--- src/rtl/ir_load_arbiter_if.sv ---
// Bus between the fetch sources and the instruction-register load arbiter.
//
// Handshake: each req bit is a level request that the source must hold until
// the matching grant bit pulses (grant is high for exactly one cycle, together
// with ir_load). Dropping req before the grant withdraws the request; dropping
// it after the grant has no effect on the load already in progress.
interface ir_load_arbiter_if #(
    parameter int N_REQ = 4,
    parameter int IDX_W = 2
);
    logic [N_REQ-1:0] req;
    logic [IDX_W-1:0] ir_index;
    logic             ir_load;
    logic [N_REQ-1:0] grant;
    logic             busy;
    logic [1:0]       state_dbg;

    // Requesters drive req and observe the arbiter's outputs.
    modport master (
        output req,
        input  ir_index, ir_load, grant, busy, state_dbg
    );

    // The arbiter samples req and drives the register select/strobe.
    modport slave (
        input  req,
        output ir_index, ir_load, grant, busy, state_dbg
    );
endinterface

--- src/rtl/ir_load_arbiter.sv ---
// Round-robin arbiter sharing the instruction register between N_REQ fetch
// sources: one load strobe per grant, followed by HOLD_CYCLES quiet cycles so
// decode sees stable register contents.
module ir_load_arbiter #(
    parameter int N_REQ       = 4,
    parameter int IDX_W       = 2,
    parameter int HOLD_CYCLES = 2
) (
    input  logic               clk,
    input  logic               rst,
    ir_load_arbiter_if.slave   bus
);
    typedef enum logic [1:0] {
        IDLE = 2'd0,
        LOAD = 2'd1,
        HOLD = 2'd2
    } state_t;

    // Hold counter preload; only used when there is a HOLD phase at all.
    localparam logic [7:0] HOLD_INIT = (HOLD_CYCLES > 0) ? 8'(HOLD_CYCLES - 1) : 8'd0;

    state_t           state;
    logic [7:0]       hold_cnt;
    logic [IDX_W-1:0] ptr;
    logic [IDX_W-1:0] ir_index_q;
    logic             ir_load_q;
    logic [N_REQ-1:0] grant_q;
    logic             busy_q;

    logic [IDX_W-1:0] winner;
    logic [IDX_W-1:0] cand;
    logic             found;

    // Winner search: first set req bit starting just after the last winner,
    // wrapping modulo N_REQ, so the last winner has lowest priority.
    always_comb begin
        winner = ptr;
        found  = 1'b0;
        cand   = '0;
        for (int i = 1; i <= N_REQ; i++) begin
            cand = IDX_W'((int'(ptr) + i) % N_REQ);
            if (!found && bus.req[cand]) begin
                found  = 1'b1;
                winner = cand;
            end
        end
    end

    // Arbitration FSM with all outputs registered.
    always_ff @(posedge clk or posedge rst) begin
        if (rst) begin
            state      <= IDLE;
            hold_cnt   <= 8'd0;
            ptr        <= IDX_W'(N_REQ - 1);
            ir_index_q <= '0;
            ir_load_q  <= 1'b0;
            grant_q    <= '0;
            busy_q     <= 1'b0;
        end else begin
            case (state)
                IDLE: begin
                    if (found) begin
                        state      <= LOAD;
                        ir_index_q <= winner;
                        ir_load_q  <= 1'b1;
                        grant_q    <= N_REQ'(1) << winner;
                        busy_q     <= 1'b1;
                        ptr        <= winner;
                    end
                end
                LOAD: begin
                    // The register captures data_in[ir_index] at this edge;
                    // ir_index is left alone so the select stays stable.
                    ir_load_q <= 1'b0;
                    grant_q   <= '0;
                    if (HOLD_CYCLES > 0) begin
                        state    <= HOLD;
                        hold_cnt <= HOLD_INIT;
                    end else begin
                        state  <= IDLE;
                        busy_q <= 1'b0;
                    end
                end
                HOLD: begin
                    if (hold_cnt == 8'd0) begin
                        state  <= IDLE;
                        busy_q <= 1'b0;
                    end else begin
                        hold_cnt <= hold_cnt - 8'd1;
                    end
                end
                default: begin
                    state     <= IDLE;
                    ir_load_q <= 1'b0;
                    grant_q   <= '0;
                    busy_q    <= 1'b0;
                end
            endcase
        end
    end

    assign bus.ir_index  = ir_index_q;
    assign bus.ir_load   = ir_load_q;
    assign bus.grant     = grant_q;
    assign bus.busy      = busy_q;
    assign bus.state_dbg = state;
endmodule

--- src/flat_wrapper.sv ---
// flat-port wrapper written by rule: the top's interface ports become plain ports
module ir_load_arbiter_flat 
#(
    parameter int N_REQ       = 4,
    parameter int IDX_W       = 2,
    parameter int HOLD_CYCLES = 2
)
  (clk, rst, bus_req, bus_ir_index, bus_ir_load, bus_grant, bus_busy, bus_state_dbg);
  ir_load_arbiter_if #(.N_REQ(N_REQ), .IDX_W(IDX_W)) bus_i ();
  input  logic clk;
  input  logic rst;
  input wire logic [$bits(bus_i.req)-1:0] bus_req;
  output wire logic [$bits(bus_i.ir_index)-1:0] bus_ir_index;
  output wire logic [$bits(bus_i.ir_load)-1:0] bus_ir_load;
  output wire logic [$bits(bus_i.grant)-1:0] bus_grant;
  output wire logic [$bits(bus_i.busy)-1:0] bus_busy;
  output wire logic [$bits(bus_i.state_dbg)-1:0] bus_state_dbg;
  assign bus_i.req = bus_req;
  assign bus_ir_index = bus_i.ir_index;
  assign bus_ir_load = bus_i.ir_load;
  assign bus_grant = bus_i.grant;
  assign bus_busy = bus_i.busy;
  assign bus_state_dbg = bus_i.state_dbg;
  ir_load_arbiter #(.N_REQ(N_REQ), .IDX_W(IDX_W), .HOLD_CYCLES(HOLD_CYCLES)) u_core (.clk(clk), .rst(rst), .bus(bus_i));
endmodule
--- config.mk ---
export PLATFORM = ihp-sg13g2
export DESIGN_NAME = ir_load_arbiter_flat
export DESIGN_NICKNAME = d
export VERILOG_FILES = /design/src/rtl/ir_load_arbiter_if.sv /design/src/rtl/ir_load_arbiter.sv /design/src/flat_wrapper.sv
export SDC_FILE = /design/constraint.sdc
export NUM_CORES = 1
export LEC_CHECK = 0
export BUFFER_PORTS_ARGS = -buffer_cell sg13g2_buf_1
export CAP_MARGIN = 20
export CORE_MARGIN = 20
export CORE_UTILIZATION = 45
export DETAILED_ROUTE_END_ITERATION = 6
export PLACE_DENSITY = 0.66
export SYNTH_ARGS = -nofsm -noshare
export SYNTH_HDL_FRONTEND = slang
export SYNTH_SLANG_ARGS = --single-unit
--- constraint.sdc ---
create_clock -name clk -period 1.2 [get_ports clk]
set_input_delay 0.24 -clock clk [delete_from_list [all_inputs] [get_ports clk]]
set_output_delay 0.24 -clock clk [all_outputs]
set_load 0.005 [all_outputs]
==> flow_summary.ini, run 1 <==
[place]
hpwlAfterDp_um = 2605
placed_area_um2 = 2054
place_congestion = 0.4804
numPortBuffers = 15
dp.cells = 138

[detailed_routing]
dr.pass1.iters = 4
vias = 901
wl_metal2_um = 1740
first_iter_violations = 46
wl_metal3_um = 1461
route.metal4.wl_um = 118
drt-total-wl_um = 3326
avgViaCountPerCell = 6.301
wire_per_inst_um = 23.26
route.detailed.drc = 0
drtAntennaViolNets = 0

[grt]
grt-ovfl-total = 0
grt_max_degree = 9
antenna_found_initial = 0
grt_use_total = 0.04719
grt_pass1_vias = 925
grt_pass1_wl_um = 5493

[setup_path]
end_kind = flip-flop
startpoint_type = flip-flop
reg2reg_from = u_core.hold_cnt[0]
crit_type = reg -> reg
crit_start = u_core.hold_cnt[0]
cp.required_ns = 1.28
crit_fanout = 7
crit_arrival_ns = 1.14
reg2reg_setup_slack_ns = 0.14

[timing]
drv_fanout = 0
slew_headroom = 0.9092
final_hold_viol_count = 0
period_share = 0.8875
rsz0062_at_grt = false
finalSetupViolCount = 0
final-max-slew-violation-count = 0
fmax_mhz = 939.0
layout_min_cycle_time_ns = 1.065
worst-slew-pin-transition_ns = 0.2276
whs_ns = 0.2978
fin_skew_ns = 0.003634
final.setup.tns_ns = 0

[synth]
synth.avg_cell_area_um2 = 16.30
muxShareOfSynthArea = 0.02830
synthXorXnorAreaFrac = 0
syn_nets = 124
netlist_area_um2 = 1923
synth.distinct_cells = 24
syn_inst = 118
seq_area_frac_synth = 0.5095
synth_compound_area_frac = 0.1226
yosys_register_bits = 20
synth_comb_area_leader = simple AND/OR/NAND/NOR gates
synthSimpleGateAreaFrac = 0.2991
yosysWarnings = 1

[floorplan]
coreArea_um2 = 3919
fp.dieH_um = 105.4
rows = 16
start_util = 0.4907
die_w_um = 105.4
die_area_um2 = 11100
taps = 0
io_pins = 16

[power_and_ir_drop]
worst_ir_drop_vdd_mv = 6.673
powerDensity_nw_per_um2 = 1115
power_leakage_uw = 0.1211

[cells_and_area]
post-route-util = 0.5356
area_growth_pct = 9.151
drive_gt1_frac = 0.08392
diodes = 0
fill_cells = 227
layoutNonFillerInstCount = 143
final_area_um2 = 2099
final_nets = 151

[worst_hold_path]
hold_start = u_core.bus.grant[1]
min_path_type = reg -> reg

[status]
outcome = finished clean

[clock_tree]
cts-root-buf = buf_2
cts_buffer_depth = 2
cts_buffers = 5
postCtsHoldBufs = 0
htreeDepth = 2
cts_tree = built
post_cts.repair.setup_buffers = 0
clk_pin_slew_worst_paths_ns = 0.06
insertion_delay_ns = 0.19
cts_resized = 0
cts_sinks = 20

[job]
max_cap_violations = 0
path summary, 6_finish.rpt:
| path | end | cells after the start |
|---|---|---|
| setup / recovery | u_core.hold_cnt[1] | 6 |
| hold / removal | u_core.bus.grant[1] | 2 |
| setup reg to reg | u_core.hold_cnt[1] | 6 |
| hold reg to reg | u_core.bus.grant[1] | 2 |
| max in group asynchronous | u_core.hold_cnt[5] | 3 |
| min in group asynchronous | u_core.bus.ir_index[0] | 2 |
power by group:
| part | total (uW) | switching (uW) | internal (uW) |
|---|---|---|---|
| clock | 219 | 136 | 82.9 |
| sequential | 1350 | 120 | 1230 |
| combinational | 776 | 445 | 332 |
layer usage:
metal,global-route usage,part of all wire,vias up
Metal3,0.06939,0.44,27
Metal4,0,0.035,3
Metal2,0.1271,0.52,393
Metal5,0,0.0018,-
Metal1,-,-,478
layout make-up:
cell class / instances / area [um^2] / share of cell area
Multi-Input combinational cell: 89 / 865.5 / 0.4123
Sequential cell: 20 / 979.8 / 0.4667
Timing Repair Buffer: 26 / 192.3 / 0.09162
Clock buffer: 5 / 45.36 / 0.02161
Inverter: 3 / 16.33 / 0.007779
state kept, by name (all words and copies together), names as in the netlist:
register              flops
u_core.bus.busy           1
u_core.bus.grant          4
u_core.bus.ir_index       2
u_core.bus.ir_load        1
u_core.bus.state_dbg      2
u_core.hold_cnt           8
u_core.ptr                2
cells in the mapped netlist, drive strengths merged:
cell    count  area [um^2]
and2        2        18.14
nand3      14        127.0
a21oi      12        108.9
nand3b      8        101.6
nand2      12        90.72
o21ai       9        81.65
mux2        3        54.43
nor4        3        43.55
a21o        1        12.70
inv         3        16.33
a22oi       3        32.55
nor2       10        76.20
dfrbpq     20        979.8
buf         6        61.69
nor3        4        43.55
or2         4        38.10
nor2b       4        36.29
kinds of logic (layout without fill, tap and decap cells):
family	Yosys count	count (layout)
flip-flops	20	20
AO/OA/AOI/OAI	25	25
AND/OR/NAND/NOR	61	61
multiplexers	3	3
buffers and inverters	9	34
worst max-delay path, cell delays in order, from the launching register on:
cell and delay [ns]:
dfrbpq_1 0.24, nor4_2 0.22, nand3_1 0.10, buf_1 0.14, nand2_1 0.10, o21ai_1 0.09
nand3_1 0.06
per-stage QoR:
stage / power, uW / setup WS (ns)
after floorplan: 1903 / 0.2481
after global placement: 2123 / 0.1636
after detailed placement: 2148 / 0.1411
after CTS: 2367 / 0.1263
after global routing: 2517 / 0.02672
final: 2340 / 0.1350
placed cells by master, fill, tap and decap left out:
cell	n
nor4_1	2
nand2_1	11
a22oi_1	3
or2_2	1
nand3_1	14
buf_1	24
o21ai_1	9
nor4_2	1
a21oi_1	12
dfrbpq_1	20
or2_1	3
nor2b_1	4
nor2_1	9
nor2_2	1
inv_1	3
nor3_1	3
and2_1	2
buf_2	7
nand3b_1	8
nand2_2	1
nor3_2	1
a21o_1	1
mux2_1	3
Note: power is estimated with default switching activity, not from simulation.
==> run 2: changes to the inputs <==
Settings changed: BUFFER_PORTS_ARGS -buffer_cell sg13g2_buf_1 to -buffer_cell sg13g2_buf_2, CORE_MARGIN 20 to 25.
==> flow_summary.ini, run 2 (same netlist as run 1, synthesis figures left out) <==
[setup_path]
end_kind = flip-flop
cp_cell_sequence = nor4_2 -> nand3_1 -> buf_1 -> nand2_1 -> o21ai_1 -> nand3_1
startpoint_type = flip-flop
crit_fanout = 7
critical_path.most_common_cell = nand3_1
cp.required_ns = 1.28
cpMaxStageDelayCell = nor4_2
crit_arrival_ns = 1.14
crit_type = reg -> reg
cp_top_family = simple AND/OR/NAND/NOR gates
slowest_delay_ns = 0.24
worst-path-buf-inv = 1

[timing]
layout_min_cycle_time_ns = 1.060
fin_skew_ns = 0.002327
finalSetupViolCount = 0
slew_headroom = 0.9068
fmax_mhz = 943.5
rsz0062_at_grt = false
period_share = 0.8832
worst-slew-pin-transition_ns = 0.2336
drv_fanout = 0
final-max-slew-violation-count = 0
final.setup.tns_ns = 0
final_hold_viol_count = 0

[place]
place_congestion = 0.4754
dp.cells = 137
numPortBuffers = 15
hpwlAfterDp_um = 2620

[floorplan]
taps = 0
io_pins = 16
die_area_um2 = 13310
fp.dieH_um = 115.4
rows = 16
coreArea_um2 = 3919
start_util = 0.4907
die_w_um = 115.4

[clock_tree]
cts-root-buf = buf_2
insertion_delay_ns = 0.19
clk_pin_slew_worst_paths_ns = 0.06
cts_buffers = 5
cts_tree = built
cts_sinks = 20
postCtsHoldBufs = 0
htreeDepth = 2
post_cts.repair.setup_buffers = 0
cts_buffer_depth = 2

[status]
outcome = finished clean

[cells_and_area]
diodes = 0
mostFrequentLayoutCell = buf_2
final_nets = 150
layoutNonFillerInstCount = 142
area_growth_pct = 10.19
largest_reg_flops = 8
post-route-util = 0.5407
largest-register = u_core.hold_cnt
fill_cells = 231
drive_gt1_frac = 0.1901
layout_common_cells = 22 x buf_2, 20 x dfrbpq_1, 14 x nand3_1

[detailed_routing]
route.detailed.drc = 0
avgViaCountPerCell = 6.190
dr.pass1.iters = 4
wire_per_inst_um = 23.56
vias = 879
wl_metal3_um = 1523
drt-total-wl_um = 3345
first_iter_violations = 33
drtAntennaViolNets = 0
wl_metal2_um = 1783
route.metal4.wl_um = 38

[power_and_ir_drop]
worst_ir_drop_vdd_mv = 10.34
powerDensity_nw_per_um2 = 1115
power_leakage_uw = 0.1198

[grt]
grt_max_degree = 9
grt_use_total = 0.03529
antenna_found_initial = 0
grt_pass1_wl_um = 5292
grt_pass1_vias = 890
grt-ovfl-total = 0

[worst_hold_path]
min_path_type = reg -> reg

[job]
max_cap_violations = 0
run 2: cell count changes in the layout (fill, tap and decap cells not counted), sizes merged:
| cell | change |
|---|---|
| buf | -1 |
run 2: metal layers:
metal   up-vias  share of wire  global-route usage
Metal2      395           0.53             0.08503
Metal1      478              -                   -
Metal3        6           0.46             0.05892
Metal5        -              0                   0
Metal4        0          0.011                   0
run 2: stage by stage:
step | setup WS, ns | total power (uW) | instance area [um^2] | hold slack (ns)
after floorplan | 0.2481 | 1903 | 1923 | 0.2705
after global placement | 0.1739 | 2160 | 2074 | 0.2850
after detailed placement | 0.1321 | 2177 | 2074 | 0.2855
after CTS | 0.1103 | 2392 | 2119 | 0.3023
after global routing | 0.01617 | 2513 | 2119 | 0.3098
final | 0.1401 | 2364 | 2119 | 0.2973
run 2: worst paths after layout:
kind,from,end,slack (ns),cells past startpoint
min reg2reg,u_core.bus.grant[0],u_core.bus.grant[0],0.30,2
max in group asynchronous,rst,u_core.bus.grant[3],0.59,3
min in group asynchronous,rst,u_core.ptr[0],0.40,2
max,u_core.hold_cnt[3],u_core.hold_cnt[1],0.14,6
min,u_core.bus.grant[0],u_core.bus.grant[0],0.30,2
max reg2reg,u_core.hold_cnt[3],u_core.hold_cnt[1],0.14,6
run 2: where the power goes:
group          internal (uW)  total, uW  switching (uW)
registers               1230       1360             130
clock network           82.9        220             137
logic                    356        788             431
total                   1660       2360             699
run 2: cell type report:
type / instances / area (um^2) / share of cell area
Clock buffer: 5 / 45.36 / 0.02140
Inverter: 3 / 16.33 / 0.007705
Multi-Input combinational cell: 89 / 865.5 / 0.4084
Sequential cell: 20 / 979.8 / 0.4623
Timing Repair Buffer: 25 / 212.3 / 0.1002
run 2: tightest hold or removal path: stages (launching register included):
cell and delay (ns):
dfrbpq_1 0.19, nand2_1 0.03, a21oi_1 0.05
run 2: what timing repair did:
action	CTS	global route
gates resized for setup	0	0
setup endpoints to repair	0	1
endpoints found under the hold margin	0	0
==> run 3: changes to the inputs <==
Settings changed: PLACE_DENSITY 0.66 to unset, PLACE_DENSITY_LB_ADDON set to 0.12.
==> flow_summary.ini, run 3 (same netlist as run 1, synthesis figures left out) <==
[timing]
final.setup.tns_ns = 0
period_share = 0.8755
worst_slack_ns = 0.1494
worst-slew-pin-transition_ns = 0.2332
layout_min_cycle_time_ns = 1.051
final-max-slew-violation-count = 0
finalSetupViolCount = 0
fin_skew_ns = 0.006790
rsz0062_at_grt = false
fmax_mhz = 951.8
final_hold_viol_count = 0
drv_fanout = 0
whs_ns = 0.2979
slew_headroom = 0.9070

[cells_and_area]
drive_gt1_frac = 0.1875
largest_reg_flops = 8
post-route-util = 0.5444
mostFrequentLayoutCell = buf_2
diodes = 0
final_nets = 152
largest-register = u_core.hold_cnt
area_growth_pct = 10.94
layout_common_cells = 22 x buf_2, 20 x dfrbpq_1, 14 x nand3_1

[setup_path]
cp_cell_sequence = nor4_2 -> buf_1 -> nand2_2 -> nor3_2 -> a22oi_1 -> o21ai_1
crit_type = reg -> reg
crit_fanout = 6
startpoint_type = flip-flop
cpMaxStageDelayCell = dfrbpq_1
reg2reg_setup_slack_ns = 0.15
crit_arrival_ns = 1.12
slowest_delay_ns = 0.24
cp.required_ns = 1.27
end_kind = flip-flop

[floorplan]
rows = 16
start_util = 0.4907
die_area_um2 = 13310
taps = 0
die_w_um = 115.4
io_pins = 16
fp.dieH_um = 115.4
coreArea_um2 = 3919

[place]
hpwlAfterDp_um = 2466
place_congestion = 0.4547
numPortBuffers = 15
place_ws_ns = 0.1331

[power_and_ir_drop]
powerDensity_nw_per_um2 = 1108
power_leakage_uw = 0.1179
worst_ir_drop_vdd_mv = 12.60

[detailed_routing]
vias = 862
avgViaCountPerCell = 5.986
route.metal4.wl_um = 32
first_iter_violations = 32
top_layer = Metal4
wire_per_inst_um = 21.71
drtAntennaViolNets = 0
route.detailed.drc = 0
drt-total-wl_um = 3126
wl_metal2_um = 1662
wl_metal3_um = 1431
dr.pass1.iters = 5

[clock_tree]
cts_buffers = 5
clk_pin_slew_worst_paths_ns = 0.06
htreeDepth = 2
cts_sinks = 20
cts_buffer_depth = 2
postCtsHoldBufs = 0
post_cts.repair.setup_buffers = 0
insertion_delay_ns = 0.20
cts-root-buf = buf_2
cts_resized = 0
cts_tree = built

[job]
max_cap_violations = 0

[status]
outcome = finished clean

[grt]
grt_max_degree = 9
grt-ovfl-total = 0
grt_pass1_vias = 845
grt_use_total = 0.03359
antenna_found_initial = 0
grt_pass1_wl_um = 5011

[worst_hold_path]
min_path_type = reg -> reg
==> run 3: final timing paths <==
check	cells after the start	from	to
setup / recovery	6	u_core.hold_cnt[0]	u_core.hold_cnt[6]
hold / removal	2	u_core.bus.grant[0]	u_core.bus.grant[0]
setup reg to reg	6	u_core.hold_cnt[0]	u_core.hold_cnt[6]
hold reg to reg	2	u_core.bus.grant[0]	u_core.bus.grant[0]
max in group asynchronous	3	rst	u_core.hold_cnt[5]
min in group asynchronous	2	rst	u_core.bus.state_dbg[1]
==> run 3: metal layers <==
| layer | vias to the layer above | track usage |
|---|---|---|
| Metal4 | 0 | 0 |
| Metal5 | - | 0 |
| Metal2 | 373 | 0.07927 |
| Metal3 | 7 | 0.05734 |
| Metal1 | 482 | - |
==> run 3: where the power goes <==
group          switching [uW]  internal [uW]  total (uW)
combinational             430            368         798
clock                     133           82.7         215
sequential                125           1230        1350
total                     687           1680        2360
==> run 3: worst max-delay path: cells and delay by family, from the launching register on <==
kind,cells,cell delay (ns)
buf+inv,1,0.16
simple gates,3,0.37
flops,1,0.24
compound gates,2,0.17
==> run 3: metrics by stage <==
step / power, uW / std cells / instance area (um^2)
finish: 2364 / 144 / 2134
global route: 2527 / 144 / 2134
CTS: 2394 / 144 / 2134
detailed placement: 2179 / 139 / 2088
global placement: 2165 / 139 / 2088
floorplan: 1903 / 118 / 1923
==> run 3: area by class of cell <==
cell class,count,area [um^2]
Inverter,3,16.33
Timing Repair Buffer,27,226.8
Multi-Input combinational cell,89,865.5
Clock buffer,5,45.36
Fill cell,232,1785
Sequential cell,20,979.8
